Note: the PDK is modified. The flow below ran on ASAP7 with modified .lib files, in which the cells' delays, pin capacitances and power were randomly rescaled. The results are therefore not those of the original ASAP7. The other PDK files (.lef, .gds, wire RC) are unchanged.

===== config.mk =====
export PLATFORM = asap7
export DESIGN_NAME = lsu_ctrl
export DESIGN_NICKNAME = d
export VERILOG_FILES = /design/src/rtl/lsu_pkg.sv /design/src/rtl/lsu_align.sv /design/src/rtl/lsu_ctrl.sv
export SDC_FILE = /design/constraint.sdc
export NUM_CORES = 1
export LEC_CHECK = 0
export BC_NLDM_LIB_FILES = /design/modified/asap7sc7p5t_AO_RVT_FF_nldm_211120.lib /design/modified/asap7sc7p5t_INVBUF_RVT_FF_nldm_220122.lib /design/modified/asap7sc7p5t_OA_RVT_FF_nldm_211120.lib /design/modified/asap7sc7p5t_SIMPLE_RVT_FF_nldm_211120.lib /design/modified/asap7sc7p5t_SEQ_RVT_FF_nldm_220123.lib
export BUFFER_PORTS_ARGS = -buffer_cell BUFx2_ASAP7_75t_R
export CELL_PAD_IN_SITES_DETAIL_PLACEMENT = 0
export CELL_PAD_IN_SITES_GLOBAL_PLACEMENT = 2
export CORE_UTILIZATION = 39
export CORNER = BC
export DETAILED_ROUTE_END_ITERATION = 10
export PLACE_DENSITY_LB_ADDON = 0.1
export SLEW_MARGIN = 15
export SYNTH_ARGS = -nofsm -noshare
export SYNTH_HDL_FRONTEND = slang
export SYNTH_HIERARCHICAL = 1
export SYNTH_MINIMUM_KEEP_SIZE = 0
export SYNTH_SLANG_ARGS = --single-unit

===== constraint.sdc =====
# times in ps, capacitances in fF
create_clock -name clk -period 610 [get_ports clk]
set_input_delay 30.5 -clock clk [delete_from_list [all_inputs] [get_ports clk]]
set_output_delay 30.5 -clock clk [all_outputs]
set_load 0.5 [all_outputs]

===== src/rtl/lsu_pkg.sv =====
// Shared definitions for the load/store unit: RV32I width codes, FSM states
// and the accept-time fault check.
package lsu_pkg;

    localparam logic [2:0] F3_B  = 3'b000;
    localparam logic [2:0] F3_H  = 3'b001;
    localparam logic [2:0] F3_W  = 3'b010;
    localparam logic [2:0] F3_BU = 3'b100;
    localparam logic [2:0] F3_HU = 3'b101;

    typedef enum logic [1:0] {IDLE, READ, WRITE, RESP} lsu_state_t;

    // Illegal width code or misaligned address for the requested width.
    function automatic logic req_fault(input logic we, input logic [2:0] f3,
                                       input logic [1:0] byte_off);
        logic illegal;
        logic misaligned;
        illegal    = (f3 == 3'b011) || (f3 == 3'b110) || (f3 == 3'b111) ||
                     (we && (f3 >= 3'b011));
        misaligned = (((f3 == F3_H) || (f3 == F3_HU)) && byte_off[0]) ||
                     ((f3 == F3_W) && (byte_off != 2'b00));
        return illegal || misaligned;
    endfunction

endpackage


===== src/rtl/lsu_align.sv =====
// Byte-lane handling: load extract with sign/zero extension, and the
// read-modify-write merge for sub-word stores.
module lsu_align
    import lsu_pkg::*;
#(
    parameter int DATA_WIDTH = 32
) (
    input  logic [DATA_WIDTH-1:0] word,
    input  logic [1:0]            byte_off,
    input  logic [2:0]            funct3,
    input  logic [DATA_WIDTH-1:0] wdata,
    output logic [DATA_WIDTH-1:0] load_data,
    output logic [DATA_WIDTH-1:0] store_word
);

    logic [DATA_WIDTH-1:0] shifted;

    always_comb begin
        shifted   = word >> {byte_off, 3'b000};
        load_data = '0;
        unique case (funct3)
            F3_B:    load_data = {{(DATA_WIDTH-8){shifted[7]}}, shifted[7:0]};
            F3_H:    load_data = {{(DATA_WIDTH-16){shifted[15]}}, shifted[15:0]};
            F3_W:    load_data = word;
            F3_BU:   load_data = {{(DATA_WIDTH-8){1'b0}}, shifted[7:0]};
            F3_HU:   load_data = {{(DATA_WIDTH-16){1'b0}}, shifted[15:0]};
            default: load_data = '0;
        endcase
    end

    always_comb begin
        store_word = word;
        unique case (funct3)
            F3_B: store_word[{byte_off, 3'b000} +: 8] = wdata[7:0];
            F3_H: begin
                if (byte_off[1]) store_word[31:16] = wdata[15:0];
                else             store_word[15:0]  = wdata[15:0];
            end
            F3_W:    store_word = wdata;
            default: store_word = word;
        endcase
    end

endmodule


===== src/rtl/lsu_ctrl.sv =====
// Load/store unit FSM: one request at a time, sub-word stores by
// read-modify-write against a word-wide memory with a single write enable.
module lsu_ctrl
    import lsu_pkg::*;
#(
    parameter int ADDR_WIDTH = 5,
    parameter int DATA_WIDTH = 32
) (
    input  logic                  clk,
    input  logic                  rst_n,
    input  logic                  req_valid,
    output logic                  req_ready,
    input  logic                  req_we,
    input  logic [2:0]            req_funct3,
    input  logic [ADDR_WIDTH+1:0] req_addr,
    input  logic [DATA_WIDTH-1:0] req_wdata,
    output logic                  rsp_valid,
    output logic [DATA_WIDTH-1:0] rsp_rdata,
    output logic                  rsp_fault,
    output logic [ADDR_WIDTH-1:0] mem_addr,
    output logic [DATA_WIDTH-1:0] mem_wd,
    output logic                  mem_we,
    input  logic [DATA_WIDTH-1:0] mem_rd
);

    lsu_state_t            state, state_next;
    logic                  we_q;
    logic [2:0]            f3_q;
    logic [ADDR_WIDTH+1:0] addr_q;
    logic                  accept;
    logic [DATA_WIDTH-1:0] load_data;
    logic [DATA_WIDTH-1:0] store_word;

    lsu_align #(.DATA_WIDTH(DATA_WIDTH)) u_align (
        .word       (mem_rd),
        .byte_off   (addr_q[1:0]),
        .funct3     (f3_q),
        .wdata      (mem_wd),
        .load_data  (load_data),
        .store_word (store_word)
    );

    assign mem_addr = addr_q[ADDR_WIDTH+1:2];

    always_comb begin
        state_next = state;
        req_ready  = 1'b0;
        rsp_valid  = 1'b0;
        mem_we     = 1'b0;
        accept     = 1'b0;
        unique case (state)
            IDLE: begin
                req_ready = 1'b1;
                accept    = req_valid;
                if (req_valid) begin
                    if (req_fault(req_we, req_funct3, req_addr[1:0]))
                        state_next = RESP;
                    else if (req_we && (req_funct3 == F3_W))
                        state_next = WRITE;
                    else
                        state_next = READ;
                end
            end
            READ:  state_next = we_q ? WRITE : RESP;
            WRITE: begin
                mem_we     = 1'b1;
                state_next = RESP;
            end
            RESP: begin
                rsp_valid  = 1'b1;
                state_next = IDLE;
            end
            default: state_next = IDLE;
        endcase
    end

    // mem_wd holds the raw store data from accept; a sub-word store overwrites
    // it with the merged word during READ so WRITE drives it unchanged.
    always_ff @(posedge clk or negedge rst_n) begin
        if (!rst_n) begin
            state     <= IDLE;
            we_q      <= 1'b0;
            f3_q      <= '0;
            addr_q    <= '0;
            mem_wd    <= '0;
            rsp_rdata <= '0;
            rsp_fault <= 1'b0;
        end else begin
            state <= state_next;
            if (accept) begin
                we_q   <= req_we;
                f3_q   <= req_funct3;
                addr_q <= req_addr;
                mem_wd <= req_wdata;
            end
            if ((state == READ) && we_q)
                mem_wd <= store_word;
            // Entering RESP straight from IDLE only happens on a fault.
            if (state_next == RESP) begin
                rsp_fault <= (state == IDLE);
                rsp_rdata <= ((state == READ) && !we_q) ? load_data : '0;
            end
        end
    end

endmodule


===== asap7_excerpts/config.mk =====
# From asap7/config.mk (excerpt)
# The design's config.mk overrides what is set with ?=.
export DONT_USE_CELLS          = *x1p*_ASAP7* *xp*_ASAP7*
export DONT_USE_CELLS          += SDF* ICG*
export PLACE_DENSITY ?= 0.60
export MIN_ROUTING_LAYER       ?= M2
export MIN_CLK_ROUTING_LAYER   ?= M4
export MAX_ROUTING_LAYER       ?= M7

===== asap7_excerpts/tech.lef =====
# From asap7/lef/asap7_tech_1x_201209.lef (excerpt)
LAYER M2
  TYPE ROUTING ;
  DIRECTION HORIZONTAL ;
  WIDTH 0.018 ;
  PITCH 0.045 0.036 ;
END M2
LAYER M3
  TYPE ROUTING ;
  DIRECTION VERTICAL ;
  PITCH 0.036 ;
  WIDTH 0.018 ;
END M3
LAYER M4
  TYPE ROUTING ;
  DIRECTION HORIZONTAL ;
  PITCH 0.048 ;
  WIDTH 0.024 ;
END M4
LAYER M5
  TYPE ROUTING ;
  DIRECTION VERTICAL ;
  PITCH 0.048 ;
  WIDTH 0.024 ;
END M5
LAYER M6
  TYPE ROUTING ;
  DIRECTION HORIZONTAL ;
  PITCH 0.064 ;
  WIDTH 0.032 ;
END M6
LAYER M7
  TYPE ROUTING ;
  DIRECTION VERTICAL ;
  PITCH 0.064 ;
  WIDTH 0.032 ;
  TYPE ROUTING ;
  DIRECTION VERTICAL ;
END M7
# From asap7/lef/asap7sc7p5t_28_R_1x_220121a.lef (excerpt)
SITE asap7sc7p5t
  CLASS CORE ;
  SIZE 0.054 BY 0.270 ;
END asap7sc7p5t

===== asap7_excerpts/setRC.tcl =====
# From asap7/setRC.tcl (excerpt)
# kohm/um and fF/um, for estimates until the routed wires are extracted.
set_layer_rc -layer M2 -resistance 4.62311E-02 -capacitance 1.84542E-01
set_layer_rc -layer M3 -resistance 3.63251E-02 -capacitance 1.53955E-01
set_layer_rc -layer M4 -resistance 2.03083E-02 -capacitance 1.89434E-01
set_layer_rc -layer M5 -resistance 1.93005E-02 -capacitance 1.71593E-01
set_layer_rc -layer M6 -resistance 1.18619E-02 -capacitance 1.76146E-01
set_layer_rc -layer M7 -resistance 1.25311E-02 -capacitance 1.47030E-01
set_wire_rc -signal -resistance 3.23151E-02 -capacitance 1.73323E-01
set_wire_rc -clock -resistance 5.13971E-02 -capacitance 1.44549E-01

===== asap7_excerpts/modified/cells.lib =====
/* Modified .lib (not the original ASAP7 values) */
/* An excerpt, not the whole library; the values are the modified ones that the flow read. It holds,
   for a selection of cell families, the type with the most total area after synthesis of run 1. It
   also covers part of the worst setup path after synthesis of run 1. Delay tables are given for
   some arcs of that path, cut to the rows and columns near its slews and loads. Of an arc's
   conditions, only those that set its delay on the path are kept. The other tables are samples, cut
   to their first index points. Units and nominal conditions, the same in each file, are given once.
   Everything else is left out. */
/* /design/modified/asap7sc7p5t_AO_RVT_FF_nldm_211120.lib (modified) */
library (asap7sc7p5t_AO_RVT_FF_nldm_211120) {
  delay_model : table_lookup;
  capacitive_load_unit (1,ff);
  leakage_power_unit : "1pW";
  time_unit : "1ps";
  voltage_unit : "1V";
  nom_voltage : 0.77;
  lu_table_template (delay_template_7x7_x1) {
    variable_1 : input_net_transition;
    variable_2 : total_output_net_capacitance;
  }
  power_lut_template (power_template_7x7_x1) {
    variable_1 : input_transition_time;
    variable_2 : total_output_net_capacitance;
  }
  cell (AO21x1_ASAP7_75t_R) {
    area : 0.08748;
    leakage_power () {
      value : 130.404;
    }
    pin (Y) {
      direction : output;
      function : "(A1 * A2) + (B)";
      internal_power () {
        related_pin : "B";
        when : "(!A1 * !A2)";
        rise_power (power_template_7x7_x1) {
          index_1 ("5, 10, 20");
          index_2 ("0.72, 1.44, 2.88");
          values ( \
            "0.156949, 0.164333, 0.170736", \
            "0.149413, 0.155489, 0.162117", \
            "0.145001, 0.150508, 0.157508" \
          );
        }
      }
    }
    pin (A1) {
      direction : input;
      capacitance : 0.849411;
      rise_capacitance : 0.849411;
      fall_capacitance : 0.837888;
    }
    pin (A2) {
      direction : input;
      capacitance : 0.868817;
      rise_capacitance : 0.868817;
      fall_capacitance : 0.868581;
    }
    pin (B) {
      direction : input;
      capacitance : 0.869214;
      rise_capacitance : 0.858741;
      fall_capacitance : 0.869214;
    }
  }
  cell (AO31x2_ASAP7_75t_R) {
    area : 0.23328;
    pin (Y) {
      direction : output;
      function : "(A1 * A2 * A3) + (B)";
      timing () {
        related_pin : "B";
        timing_sense : positive_unate;
        timing_type : combinational;
        when : "(A1 * A2 * !A3)";
        cell_rise (delay_template_7x7_x1) {
          index_1 ("10, 20, 40");
          index_2 ("1.44, 2.88");
          values ( \
            "16.1011, 18.4885", \
            "18.6082, 21.045", \
            "22.7633, 25.2786" \
          );
        }
      }
    }
    pin (A1) {
      direction : input;
      capacitance : 1.69416;
      rise_capacitance : 1.67173;
      fall_capacitance : 1.69416;
    }
    pin (A2) {
      direction : input;
      capacitance : 1.58601;
      rise_capacitance : 1.58601;
      fall_capacitance : 1.58376;
    }
    pin (A3) {
      direction : input;
      capacitance : 1.57221;
      rise_capacitance : 1.57221;
      fall_capacitance : 1.57006;
    }
    pin (B) {
      direction : input;
      capacitance : 1.36448;
      rise_capacitance : 1.36448;
      fall_capacitance : 1.36355;
    }
  }
}
/* /design/modified/asap7sc7p5t_INVBUF_RVT_FF_nldm_220122.lib (modified) */
library (asap7sc7p5t_INVBUF_RVT_FF_nldm_211120) {
  lu_table_template (delay_template_7x7_x1) {
    variable_1 : input_net_transition;
    variable_2 : total_output_net_capacitance;
  }
  cell (BUFx12f_ASAP7_75t_R) {
    area : 0.26244;
    pin (Y) {
      direction : output;
      function : "A";
      timing () {
        related_pin : "A";
        timing_sense : positive_unate;
        timing_type : combinational;
        cell_fall (delay_template_7x7_x1) {
          index_1 ("10, 20");
          index_2 ("11.52, 23.04");
          values ( \
            "17.0073, 20.2083", \
            "20.3028, 23.5227" \
          );
        }
      }
    }
    pin (A) {
      direction : input;
      capacitance : 3.01803;
      rise_capacitance : 3.01803;
      fall_capacitance : 3.01242;
    }
  }
  cell (BUFx2_ASAP7_75t_R) {
    area : 0.0729;
    leakage_power () {
      value : 166.999;
    }
    pin (Y) {
      direction : output;
      function : "A";
    }
    pin (A) {
      direction : input;
      capacitance : 0.669369;
      rise_capacitance : 0.669369;
      fall_capacitance : 0.668979;
    }
  }
  cell (INVx1_ASAP7_75t_R) {
    area : 0.04374;
    leakage_power () {
      value : 71.4295;
    }
    pin (Y) {
      direction : output;
      function : "!A";
      timing () {
        related_pin : "A";
        timing_sense : negative_unate;
        timing_type : combinational;
        cell_rise (delay_template_7x7_x1) {
          index_1 ("10, 20");
          index_2 ("2.88, 5.76");
          values ( \
            "9.18939, 14.7371", \
            "11.7342, 17.2849" \
          );
        }
      }
    }
    pin (A) {
      direction : input;
      capacitance : 0.909342;
      rise_capacitance : 0.909292;
      fall_capacitance : 0.909342;
    }
  }
}
/* /design/modified/asap7sc7p5t_OA_RVT_FF_nldm_211120.lib (modified) */
library (asap7sc7p5t_OA_RVT_FF_nldm_211120) {
  lu_table_template (delay_template_7x7_x1) {
    variable_1 : input_net_transition;
    variable_2 : total_output_net_capacitance;
  }
  cell (OA21x2_ASAP7_75t_R) {
    area : 0.10206;
    leakage_power () {
      value : 189.429;
    }
    pin (Y) {
      direction : output;
      function : "(A1 * B) + (A2 * B)";
      timing () {
        related_pin : "A1";
        timing_sense : positive_unate;
        timing_type : combinational;
        cell_rise (delay_template_7x7_x1) {
          index_1 ("5, 10, 20");
          index_2 ("1.44, 2.88, 5.76");
          values ( \
            "15.6223, 18.15, 22.4796", \
            "17.0821, 19.6103, 23.9366", \
            "19.8808, 22.383, 26.7005" \
          );
        }
      }
    }
    pin (A1) {
      direction : input;
      capacitance : 0.599806;
      rise_capacitance : 0.591816;
      fall_capacitance : 0.599806;
    }
    pin (A2) {
      direction : input;
      capacitance : 0.629035;
      rise_capacitance : 0.629035;
      fall_capacitance : 0.628968;
    }
    pin (B) {
      direction : input;
      capacitance : 0.617231;
      rise_capacitance : 0.617231;
      fall_capacitance : 0.610374;
    }
  }
}
/* /design/modified/asap7sc7p5t_SIMPLE_RVT_FF_nldm_211120.lib (modified) */
library (asap7sc7p5t_SIMPLE_RVT_FF_nldm_250407) {
  lu_table_template (delay_template_7x7) {
    variable_1 : input_net_transition;
    variable_2 : total_output_net_capacitance;
  }
  power_lut_template (power_template_7x7) {
    variable_1 : input_transition_time;
    variable_2 : total_output_net_capacitance;
  }
  cell (AND2x2_ASAP7_75t_R) {
    area : 0.08748;
    pin (Y) {
      direction : output;
      function : "(A * B)";
      timing () {
        related_pin : "B";
        timing_sense : positive_unate;
        timing_type : combinational;
        cell_rise (delay_template_7x7) {
          index_1 ("5, 10, 20");
          index_2 ("1.44, 2.88");
          values ( \
            "12.6608, 14.8457", \
            "13.9264, 16.1019", \
            "16.2464, 18.4207" \
          );
        }
      }
    }
    pin (A) {
      direction : input;
      capacitance : 0.72953;
      rise_capacitance : 0.72953;
      fall_capacitance : 0.714964;
    }
    pin (B) {
      direction : input;
      capacitance : 0.744344;
      rise_capacitance : 0.743219;
      fall_capacitance : 0.744344;
    }
  }
  cell (AND4x1_ASAP7_75t_R) {
    area : 0.10206;
    cell_leakage_power : 152.731;
    leakage_power () {
      value : 152.731;
    }
    pin (Y) {
      direction : output;
      function : "(A * B * C * D)";
      internal_power () {
        related_pin : "D";
        rise_power (power_template_7x7) {
          index_1 ("5, 10, 20");
          index_2 ("0.72, 1.44");
          values ( \
            "0.308212, 0.314051", \
            "0.300291, 0.306017", \
            "0.291887, 0.296832" \
          );
        }
      }
    }
    pin (A) {
      direction : input;
      capacitance : 0.848291;
      rise_capacitance : 0.846741;
      fall_capacitance : 0.848291;
    }
    pin (B) {
      direction : input;
      capacitance : 0.791878;
      rise_capacitance : 0.791878;
      fall_capacitance : 0.778278;
    }
    pin (C) {
      direction : input;
      capacitance : 0.789623;
      rise_capacitance : 0.789623;
      fall_capacitance : 0.774815;
    }
    pin (D) {
      direction : input;
      capacitance : 0.812772;
      rise_capacitance : 0.812772;
      fall_capacitance : 0.797024;
    }
  }
  cell (NAND2x1_ASAP7_75t_R) {
    area : 0.08748;
    cell_leakage_power : 124.139;
    leakage_power () {
      value : 124.139;
    }
    pin (Y) {
      direction : output;
      function : "(!A) + (!B)";
      timing () {
        related_pin : "A";
        timing_sense : negative_unate;
        timing_type : combinational;
        cell_rise (delay_template_7x7) {
          index_1 ("5, 10, 20");
          index_2 ("0.72, 1.44, 2.88");
          values ( \
            "5.89375, 7.41547, 10.3735", \
            "7.13942, 8.67023, 11.6484", \
            "9.34367, 11.1651, 14.2606" \
          );
        }
      }
    }
    pin (A) {
      direction : input;
      capacitance : 1.39188;
      rise_capacitance : 1.39188;
      fall_capacitance : 1.34845;
    }
    pin (B) {
      direction : input;
      capacitance : 1.39391;
      rise_capacitance : 1.39183;
      fall_capacitance : 1.39391;
    }
  }
  cell (NOR2x1_ASAP7_75t_R) {
    area : 0.08748;
    cell_leakage_power : 74.3141;
    leakage_power () {
      value : 74.3141;
    }
    pin (Y) {
      direction : output;
      function : "(!A * !B)";
      timing () {
        related_pin : "A";
        timing_sense : negative_unate;
        timing_type : combinational;
        cell_rise (delay_template_7x7) {
          index_1 ("5, 10");
          index_2 ("0.72, 1.44");
          values ( \
            "7.96274, 10.1797", \
            "9.39302, 11.6807" \
          );
        }
      }
    }
    pin (A) {
      direction : input;
      capacitance : 1.28554;
      rise_capacitance : 1.24225;
      fall_capacitance : 1.28554;
    }
    pin (B) {
      direction : input;
      capacitance : 1.30294;
      rise_capacitance : 1.30294;
      fall_capacitance : 1.30063;
    }
  }
  cell (OR4x1_ASAP7_75t_R) {
    area : 0.10206;
    cell_leakage_power : 97.6548;
    leakage_power () {
      value : 97.6548;
    }
    pin (Y) {
      direction : output;
      function : "(A) + (B) + (C) + (D)";
      timing () {
        related_pin : "A";
        timing_sense : positive_unate;
        timing_type : combinational;
        cell_rise (delay_template_7x7) {
          index_1 ("5, 10");
          index_2 ("0.72, 1.44");
          values ( \
            "11.3781, 13.7274", \
            "13.0038, 15.3559" \
          );
        }
      }
    }
    pin (A) {
      direction : input;
      capacitance : 0.814593;
      rise_capacitance : 0.814593;
      fall_capacitance : 0.812671;
    }
    pin (B) {
      direction : input;
      capacitance : 0.76092;
      rise_capacitance : 0.746659;
      fall_capacitance : 0.76092;
    }
    pin (C) {
      direction : input;
      capacitance : 0.759294;
      rise_capacitance : 0.743586;
      fall_capacitance : 0.759294;
    }
    pin (D) {
      direction : input;
      capacitance : 0.781749;
      rise_capacitance : 0.764671;
      fall_capacitance : 0.781749;
    }
  }
  cell (TIEHIx1_ASAP7_75t_R) {
    area : 0.04374;
    cell_leakage_power : 0.985924;
    leakage_power () {
      value : 0.985924;
    }
    pin (H) {
      direction : output;
      function : "1";
    }
  }
}
/* /design/modified/asap7sc7p5t_SEQ_RVT_FF_nldm_220123.lib (modified) */
library (asap7sc7p5t_SEQ_RVT_FF_nldm_220123) {
  lu_table_template (delay_template_7x7) {
    variable_1 : input_net_transition;
    variable_2 : total_output_net_capacitance;
  }
  power_lut_template (passive_power_template_7x1) {
    variable_1 : input_transition_time;
  }
  cell (DFFASRHQNx1_ASAP7_75t_R) {
    area : 0.37908;
    leakage_power () {
      value : 367.995;
    }
    pin (QN) {
      direction : output;
      function : "IQN";
      timing () {
        related_pin : "CLK";
        timing_sense : non_unate;
        timing_type : rising_edge;
        cell_fall (delay_template_7x7) {
          index_1 ("5, 10");
          index_2 ("0.72, 1.44, 2.88");
          values ( \
            "32.1397, 35.5878, 41.1458", \
            "33.488, 36.9406, 42.4992" \
          );
        }
      }
    }
    pin (CLK) {
      direction : input;
      capacitance : 0.588688;
      rise_capacitance : 0.588688;
      fall_capacitance : 0.588461;
      internal_power () {
        when : "(!D * !RESETN * !SETN * !QN)";
        rise_power (passive_power_template_7x1) {
          index_1 ("5, 10");
          values ( \
            "0.364605, 0.359329" \
          );
        }
      }
    }
    pin (D) {
      direction : input;
      capacitance : 0.729412;
      rise_capacitance : 0.729412;
      fall_capacitance : 0.725998;
    }
    pin (RESETN) {
      direction : input;
      capacitance : 0.939404;
      rise_capacitance : 0.939404;
      fall_capacitance : 0.936355;
    }
    pin (SETN) {
      direction : input;
      capacitance : 1.36242;
      rise_capacitance : 1.35967;
      fall_capacitance : 1.36242;
    }
    ff (IQN,IQNN) {
      clear : "!SETN";
      clocked_on : "CLK";
      next_state : "!D";
      preset : "!RESETN";
    }
  }
}

# results with the modified .lib
; ---- Word-level counts from Yosys, hierarchy flattened
; Index checks and enable logic that the tools add are counted.
[totals]
reg_bits = 78
out_inout_bits = 73
elab_cells = 65
inputBits = 78
[classes]
add_sub_neg = 1
n_mux = 17
n_reduce_logical = 19
magnitude_cmp = 1
shifts = 3
eq_ne = 16
[ops]
columns = op, count
row1 = $pmux 32 s5, 1
row2 = $mux 32, 3
row3 = $pmux 32 s3, 1
row4 = $bwmux 32, 1
row5 = $mux 16, 2
row6 = $shift 8x7->32 const A, 1
row7 = $shiftx 8x7->32, 1
row8 = $shr 32x5->16, 1
row9 = $eq 3x3->1 const B, 5
row10 = $eq 3x2->1 const B, 3
row11 = $pmux 2 s4, 1
row12 = $neg 5->7, 1
row13 = $eq 2x2->1 const B, 3
row14 = $eq 3x1->1 const B, 2
row15 = $logic_and 1x1->1, 6
row16 = $logic_or 1x1->1, 6
row17 = $mux 2, 3
row18 = $mux 1, 5
row19 = $reduce_bool 2->1, 2
row20 = $ge 3x2->1 const B, 1
row21 = $logic_not 3->1, 1
row22 = $ne 3x3->1 const B, 1
row23 = $reduce_and 3->1, 1
row24 = $eq 2x1->1 const B, 1
row25 = other kinds (4), 4

; ---- Longest topological paths before layout
; Gate-level depths: netlist of run 1.
[depth]
depth_word = 9
mapped_depth = 12
ltp_nobuf = 8

; ---- Cells and area by module
; The synthesis of run 1 kept the hierarchy.
[by_module_without_submodules]
columns = module, area_each_um2, seq_area_each_um2, instances, cells_each
row1 = lsu_ctrl, 69.459, 29.568, 1, 485
row2 = lsu_align, 23.182, 0.000, 1, 215

; ---- Least setup slack after synthesis of run 1
; No wires, ideal clock.
[synth_path]
kind = reg-to-reg
from = register addr_q[1]
to = register rsp_rdata[28]
period_less_slack_ps = 224.5
path_buffers = 3
arrival_time_ps = 211.6
t_required_ps = 597.1
stages_incl_launch_ff = 12
setup_ps = 12.9
slack_ps = 385.5
path_cell_list = DFFASRHQNx1 INVx1 BUFx6f AND2x2 AO21x1 AO22x2 AOI221x1 BUFx6f BUFx12f AOI21x1 AND4x1 AO31x2
[synth_between]
elab_chain_cells = 3
[synth_rtl]
columns = element, line_no
row1 = start: declaration, lsu_ctrl.sv:29  ; logic [ADDR_WIDTH+1:0] addr_q;
row2 = start signal: assignment, lsu_ctrl.sv:93  ; addr_q <= req_addr;
row3 = $shr 32x5->16, lsu_align.sv:19  ; shifted = word >> {byte_off, 3'b000};
row4 = $pmux 32 s5, lsu_align.sv:21  ; unique case (funct3)
row5 = named net load_data[28], lsu_ctrl.sv:31  ; logic [DATA_WIDTH-1:0] load_data;
row6 = $mux 32, lsu_ctrl.sv:101  ; rsp_rdata <= ((state == READ) && !we_q) ? load_data : '0;
row7 = end signal: assignment, lsu_ctrl.sv:101
row8 = end: declaration, lsu_ctrl.sv:18  ; output logic [DATA_WIDTH-1:0] rsp_rdata,
; The timed path passes the listed nets, and every way through them passes these cells.
; A chain may end at the register's enable or synchronous reset.

; ---- Worst setup path in the final report of run 1
; Ends and elaborated chain as after synthesis.

; ---- Use of the excerpt's cells after synthesis of run 1
[synth_cells_by_type]
columns = cell, count, area_um2
row1 = DFFASRHQNx1, 78, 29.568
row2 = AO21x1, 92, 8.048
row3 = AO31x2, 33, 7.698
row4 = AND4x1, 64, 6.532
row5 = OA21x2, 64, 6.532
row6 = BUFx2, 54, 3.937
row7 = AND2x2, 42, 3.674
row8 = INVx1, 83, 3.630
row9 = OR4x1, 31, 3.164
row10 = NAND2x1, 18, 1.575
row11 = BUFx12f, 5, 1.312
row12 = NOR2x1, 6, 0.525
row13 = TIEHIx1, 1, 0.044
row14 = other types (23), 129, 16.402
row15 = all cells, 700, 92.641

; ---- Worst setup path after synthesis of run 1, arc by arc
; No wires, ideal clock.
[synth_launch]
kind = reg-to-reg
launch_clock_arrival_ps = 0.0
[synth_arcs]
columns = cell, arc, edge_in_out, input_transition_ps, output_load_fF, arc_delay_ps
row1 = DFFASRHQNx1, CLK to QN, rise to fall, 0.0, 0.91, 31.7
row2 = INVx1, A to Y, fall to rise, 13.7, 3.31, 11.0
row3 = BUFx6f, A to Y, rise to rise, 16.4, 7.35, 18.4
row4 = AND2x2, B to Y, rise to rise, 11.9, 0.86, 13.5
row5 = AO21x1, B to Y, rise to rise, 5.9, 2.28, 12.9
row6 = AO22x2, A1 to Y, rise to rise, 14.6, 2.98, 18.3
row7 = AOI221x1, A2 to Y, rise to fall, 11.7, 1.54, 14.7
row8 = BUFx6f, A to Y, fall to fall, 24.5, 13.20, 24.6
row9 = BUFx12f, A to Y, fall to fall, 16.4, 16.78, 20.6
row10 = AOI21x1, A2 to Y, fall to rise, 13.2, 0.81, 8.3
row11 = AND4x1, D to Y, rise to rise, 16.3, 1.36, 22.1
row12 = AO31x2, B to Y, rise to rise, 12.7, 0.73, 15.6
[synth_capture]
arrival_time_ps = 211.6
t_required_ps = 597.1
slack_ps = 385.5

# results with the modified .lib
==> impl_metrics.py, run 1 <==
metrics = {
    "status": {
        "status": "finished clean",
    },
    "clocking": {
        "hold_buffers": 6,
        "clock_latency_ps": 55,
        "cts_buffers": 9,
        "clock_tree.htree_level_count": 3,
        "cts.clk_slew.worst_paths_ps": 22,
        "post_cts_resized": 0,
        "clock-sinks": 78,
        "cts_tree": "built",
        "cts_setup_buffers": 0,
        "root_buffer": "BUFx4",
        "clockBufferDepth": 2,
    },
    "die": {
        "io-pin-count": 151,
        "chipWidth_microns": 17.4,
        "initial_utilization_pct": 40.0,
        "die_y_microns": 17.4,
        "dieArea_sq_um": 303,
        "row_count": 56,
        "coreArea_sq_um": 232,
    },
    "grt": {
        "grt_pass1_wl_mm": 4.09,
        "grt_max_degree": 104,
        "grt_pass1_vias": 7181,
        "overflow": 0,
        "grt_use_total_pct": 10.8,
    },
    "finish": {
        "finish.utilization_pct": 45.4,
        "seq_area_sq_um": 29.6,
        "area_growth_syn_to_layout_pct": 13.7,
        "final_cell_area_sq_um": 105,
        "antenna_cells": 0,
        "final_cell_mix": "BUFx2 (158), AO21x1 (92), INVx1 (83)",
        "layout.nets": 948,
        "layout_commonest_cell": "BUFx2",
        "fillers": 1316,
        "drive_gt1_share_pct": 39.4,
        "multi_input_area_sq_um": 51.7,
    },
    "detailed_routing": {
        "vias": 7975,
        "avgRoutedWirePerCell_microns": 2.80,
        "viasPerCell": 8.09,
        "drtAntennaViolNets": 0,
        "dr.pass1.iters": 4,
        "drtIter0Drc": 218,
        "drc": 0,
        "wl_mm": 2.76,
    },
    "timing": {
        "finalCriticalPeriod_ps": 409,
        "slew_violations": 0,
        "rsz0062_at_grt": "no",
        "setup_viol": 0,
        "finalCritPeriodShare_pct": 67.1,
        "fmax_mhz": 2440,
        "finalClockSkew_ps": 4.14,
        "tns_ps": 0,
        "hold_viol": 0,
        "worst_pin_slew_ps": 249,
        "relSlewSlack_pct": 22.2,
    },
    "synth": {
        "synth_area_leaders": "DFFASRHQNx1 (32%), AO21x1 (8.7%), AO31x2 (8.3%), AND4x1 (7.1%), OA21x2 (7.1%)",
        "synth_compound_area_share_pct": 36.6,
        "synth_xor_area_share_pct": 0,
        "synthCells": 700,
        "synthSimpleGateAreaFrac_pct": 19.2,
        "synth.cell_area_sq_um": 92.6,
        "ys_seq_area_share_pct": 31.9,
        "yosys.area.top_type": "DFFASRHQNx1",
        "synth_comb_area_leader": "compound AO/OA/AOI/OAI gates",
        "synthAdderAreaFrac_pct": 0,
        "synth_ff_type": "DFFASRHQNx1",
        "synthArstFlopShare_pct": 100,
        "postSynthAreaPerCell_sq_um": 0.132,
        "synth.distinct_cells": 36,
        "ys_seq_elements": 78,
        "yosysWarnings": 33,
        "synth.top_cell.area_share_pct": 31.9,
    },
    "critical_path": {
        "crit_chain": "INVx1, INVx1, AND2x2, AND2x4, AOI221x1, AOI21x1, AND4x1, AO31x2",
        "arrival_ps": 453,
        "start_kind": "register",
        "required_ps": 654,
        "cp_max_fo": 39,
        "cpMostUsedCell": "INVx1",
        "reg2reg_setup_slack_ps": 201,
        "cpPeakStageDelay_ps": 107,
        "end_kind": "register",
        "cp_slowest_cell": "AOI221x1",
        "path_class": "register to register",
    },
    "placement": {
        "dp_hpwl_mm": 2.02,
        "gp_congestion": 0.574,
        "io_buffer_count": 150,
        "place_area_sq_um": 104,
    },
    "pwr": {
        "p_leak_nw": 96.0,
        "power_density_mw_per_mm2": 17000,
        "ir_worst_vdd_mv": 3.90,
        "fin_total_pwr_mw": 1.79,
    },
    "job": {
        "drv_cap": 0,
    },
    "worst_hold_path": {
        "hp-class": "input pin to register",
    },
}
==> per-layer routing <==
metal	global-route usage (%)	vias up	routed length (microns)
M7	0	-	0
M6	0	2	2
M5	3.28	4	112
M4	3.44	112	296
M3	20.7	603	1280
M2	25.7	4413	1070
M1	-	2841	-
==> power by group <==
part,switching [mW],total (mW),internal (mW)
clock network,0.0789,0.114,0.0353
logic,0.722,1.28,0.556
registers,0.0465,0.401,0.354
total,0.848,1.79,0.946
==> worst max-delay path: cells and delay by family, from the launching register on <==
family | cells | cell delay (ps)
compound gates | 3 | 149
buf+inv | 2 | 128
simple gates | 3 | 71
flops | 1 | 37
==> cells by family (layout without fill, tap and decap cells) <==
family,count (synthesis),count (layout)
AOI/OAI and AO/OA,275,275
DFF,78,78
other,1,78
and+or+nand+nor,181,181
buffers and inverters,165,262
==> per-stage QoR <==
step / hold slack [ps] / instances / worst slack [ps]
after detailed placement: 41.7 / 965 / 213
final: 3.55 / 986 / 201
after floorplan: 15.6 / 777 / 386
after global routing: 0.183 / 986 / 189
after CTS: 1.07 / 986 / 210
after global placement: 41.8 / 963 / 217
==> layout make-up <==
class,count,share of cell area [%]
flip-flops and latches,78,28.1
well taps,112,3.10
clock inverters,4,0.263
repair buffers,162,11.6
tie cells,78,3.24
inverters,85,3.60
clock buffers,11,1.01
multi-input cells,456,49.1
==> state kept, by name, indices dropped and copies added, names as in the netlist <==
signal     flops
state          2
f3_q           3
addr_q         7
we_q           1
mem_wd        32
rsp_fault      1
rsp_rdata     32
==> Yosys cell counts, types with 17 or more instances <==
master       number
INVx1            83
DFFASRHQNx1      78
NAND2x1          18
AO22x1           21
AO32x1           18
AO21x1           92
AND4x1           64
OA21x2           64
AND2x2           42
AO31x2           33
BUFx2            54
AOI21x1          17
OR4x1            31
==> worst paths after layout <==
| path | startpoint | endpoint | depth (start not counted) |
|---|---|---|---|
| max | addr_q[1] | rsp_rdata[28] | 8 |
| min | req_funct3[1] | f3_q[1] | 3 |
| max reg2reg | addr_q[1] | rsp_rdata[28] | 8 |
| min reg2reg | addr_q[5] | addr_q[5] | 2 |
| max in group asynchronous | rst_n | state[0] | 2 |
| min in group asynchronous | rst_n | rsp_rdata[26] | 1 |
Note: power is estimated with default switching activity, not from simulation.
==> inputs of run 2 (changes only) <==
--- a/config.mk
+++ b/config.mk
@@ -9,7 +9,7 @@
 export BUFFER_PORTS_ARGS = -buffer_cell BUFx2_ASAP7_75t_R
 export CELL_PAD_IN_SITES_DETAIL_PLACEMENT = 0
 export CELL_PAD_IN_SITES_GLOBAL_PLACEMENT = 2
-export CORE_UTILIZATION = 39
+export CORE_UTILIZATION = 33
 export CORNER = BC
 export DETAILED_ROUTE_END_ITERATION = 10
 export PLACE_DENSITY_LB_ADDON = 0.1
==> constraint.sdc (replaced) <==
# times in ps, capacitances in fF
create_clock -name clk -period 350 [get_ports clk]
set_input_delay 17.5 -clock clk [delete_from_list [all_inputs] [get_ports clk]]
set_output_delay 17.5 -clock clk [all_outputs]
set_load 0.5 [all_outputs]
# results with the modified .lib
==> impl_metrics.py, run 2 (same netlist as run 1, synthesis figures left out) <==
metrics = {
    "clocking": {
        "clockBufferDepth": 2,
        "cts_setup_buffers": 0,
        "root_buffer": "BUFx4",
        "cts_tree": "built",
        "cts_buffers": 9,
        "clock_tree.htree_level_count": 3,
        "clock-sinks": 78,
        "cts.clk_slew.worst_paths_ps": 27,
        "clock_latency_ps": 56,
    },
    "pwr": {
        "pwr-share-comb_pct": 70.3,
        "p_leak_nw": 103,
        "ir_worst_vdd_mv": 8.58,
        "sw_frac_of_total_pct": 47.1,
        "power_frac_clock_pct": 8.1,
        "power_density_mw_per_mm2": 28800,
        "p_int_mw": 1.69,
        "switching_power_mw": 1.51,
        "p_seq_share_pct": 21.7,
        "fin_total_pwr_mw": 3.20,
    },
    "placement": {
        "post-place-ws_ps": 92.5,
        "gp_congestion": 0.561,
        "dp_hpwl_mm": 2.14,
        "io_buffer_count": 150,
    },
    "timing": {
        "hold_ws_ps": 3.00,
        "finalCritPeriodShare_pct": 83.4,
        "tns_ps": 0,
        "worst_pin_slew_ps": 219,
        "finalCriticalPeriod_ps": 292,
        "setup_viol": 0,
        "fmax_mhz": 3430,
        "rsz0062_at_grt": "no",
        "fin_ws_ps": 58.1,
        "finalClockSkew_ps": 4.13,
        "relSlewSlack_pct": 31.5,
        "slew_violations": 0,
        "hold_viol": 0,
    },
    "die": {
        "coreArea_sq_um": 275,
        "dieArea_sq_um": 352,
        "die_y_microns": 18.8,
        "initial_utilization_pct": 33.7,
        "io-pin-count": 151,
        "chipWidth_microns": 18.8,
        "row_count": 61,
    },
    "finish": {
        "layout.nets": 1013,
        "final_cell_mix": "BUFx2 (212), AO21x1 (92), INVx1 (83)",
        "fillers": 1474,
        "layout_commonest_cell": "BUFx2",
        "largestRegisters": "mem_wd x32, rsp_rdata x32, addr_q x7",
        "drive_gt1_share_pct": 43.6,
        "finish.utilization_pct": 40.4,
        "area_growth_syn_to_layout_pct": 19.9,
        "antenna_cells": 0,
    },
    "grt": {
        "grt_use_total_pct": 9.87,
        "overflow": 0,
        "grt_pass1_wl_mm": 4.26,
        "grt_pass1_vias": 7451,
        "grt_max_degree": 68,
    },
    "detailed_routing": {
        "vias": 8153,
        "drtIter0Drc": 140,
        "dr.pass1.iters": 5,
        "viasPerCell": 7.68,
        "wl_mm": 2.92,
        "avgRoutedWirePerCell_microns": 2.75,
        "drc": 0,
        "drtAntennaViolNets": 0,
    },
    "worst_hold_path": {
        "hp-class": "input pin to register",
        "worstHoldEndpoint": "rsp_rdata[8]",
        "hold_depth": 4,
        "hold_start": "mem_rd[8]",
    },
    "critical_path": {
        "path_class": "register to output port",
        "required_ps": 333,
        "start_kind": "register",
        "cp_max_fo": 67,
        "r2r-end": "rsp_rdata[28]",
        "reg2regPathDepth": 9,
        "arrival_ps": 274,
        "r2r_start": "addr_q[1]",
        "end_kind": "output port",
        "reg2reg_setup_slack_ps": 84,
    },
    "status": {
        "status": "finished clean",
    },
    "job": {
        "drv_cap": 0,
    },
}
run 2: per-layer routing:
metal  up-vias  GRT usage (%)  wire (microns)
M2        4606           24.1            1220
M6           0              0               0
M4          94           1.95             198
M1        2972              -               -
M7           -              0               0
M3         481           19.5            1400
M5           0           2.68             100
run 2: power by group through the flow:
stage               registers, mW  clock network (mW)  logic (mW)
floorplan                   0.693                   0        1.96
global placement            0.705                   0        2.22
detailed placement          0.706                   0        2.23
CTS                         0.694               0.261        2.25
global route                0.701               0.272        2.33
finish                      0.693               0.258        2.25
run 2: worst max-delay path by stage:
stage	from	end	slack (ps)	cells after the start
after global placement	addr_q[1]	rsp_rdata[28]	96	9
final	state[0]	mem_we	58	3
after global routing	state[0]	mem_we	61	3
after CTS	state[0]	rsp_valid	75	3
after detailed placement	addr_q[1]	rsp_rdata[28]	92	9
after floorplan	addr_q[1]	rsp_rdata[28]	126	11
run 2: final cells by class:
class                      instances  area (sq um)  share of cell area, %
clock buffer                      14          1.87                   1.68
clock inverter                     2         0.175                  0.158
inverter                          85          3.79                   3.41
multi-input combinational        456          51.7                   46.5
sequential                        78          29.6                   26.6
tap                              122          3.56                   3.20
tie                               78          3.41                   3.07
timing repair buffer             227          17.0                   15.3
run 2: critical path, stage by stage, from the launching register on:
cell	delay, ps
DFFASRHQNx1	59
BUFx3	56
AND2x2	37
BUFx2	15
run 2: metrics by stage:
step | cell area [sq um] | instances
2_1_floorplan | 96.0 | 777
3_3_place_gp | 105 | 985
3_5_place_dp | 105 | 985
4_1_cts | 111 | 1062
5_1_grt | 111 | 1062
6_report | 111 | 1062
run 2: timing repair:
action | 4_1_cts | 5_1_grt
endpoints found under the hold margin | 73 | 0
endpoints found under the setup margin | 0 | 0
gates resized for setup | 0 | 0
hold buffers | 61 | 0
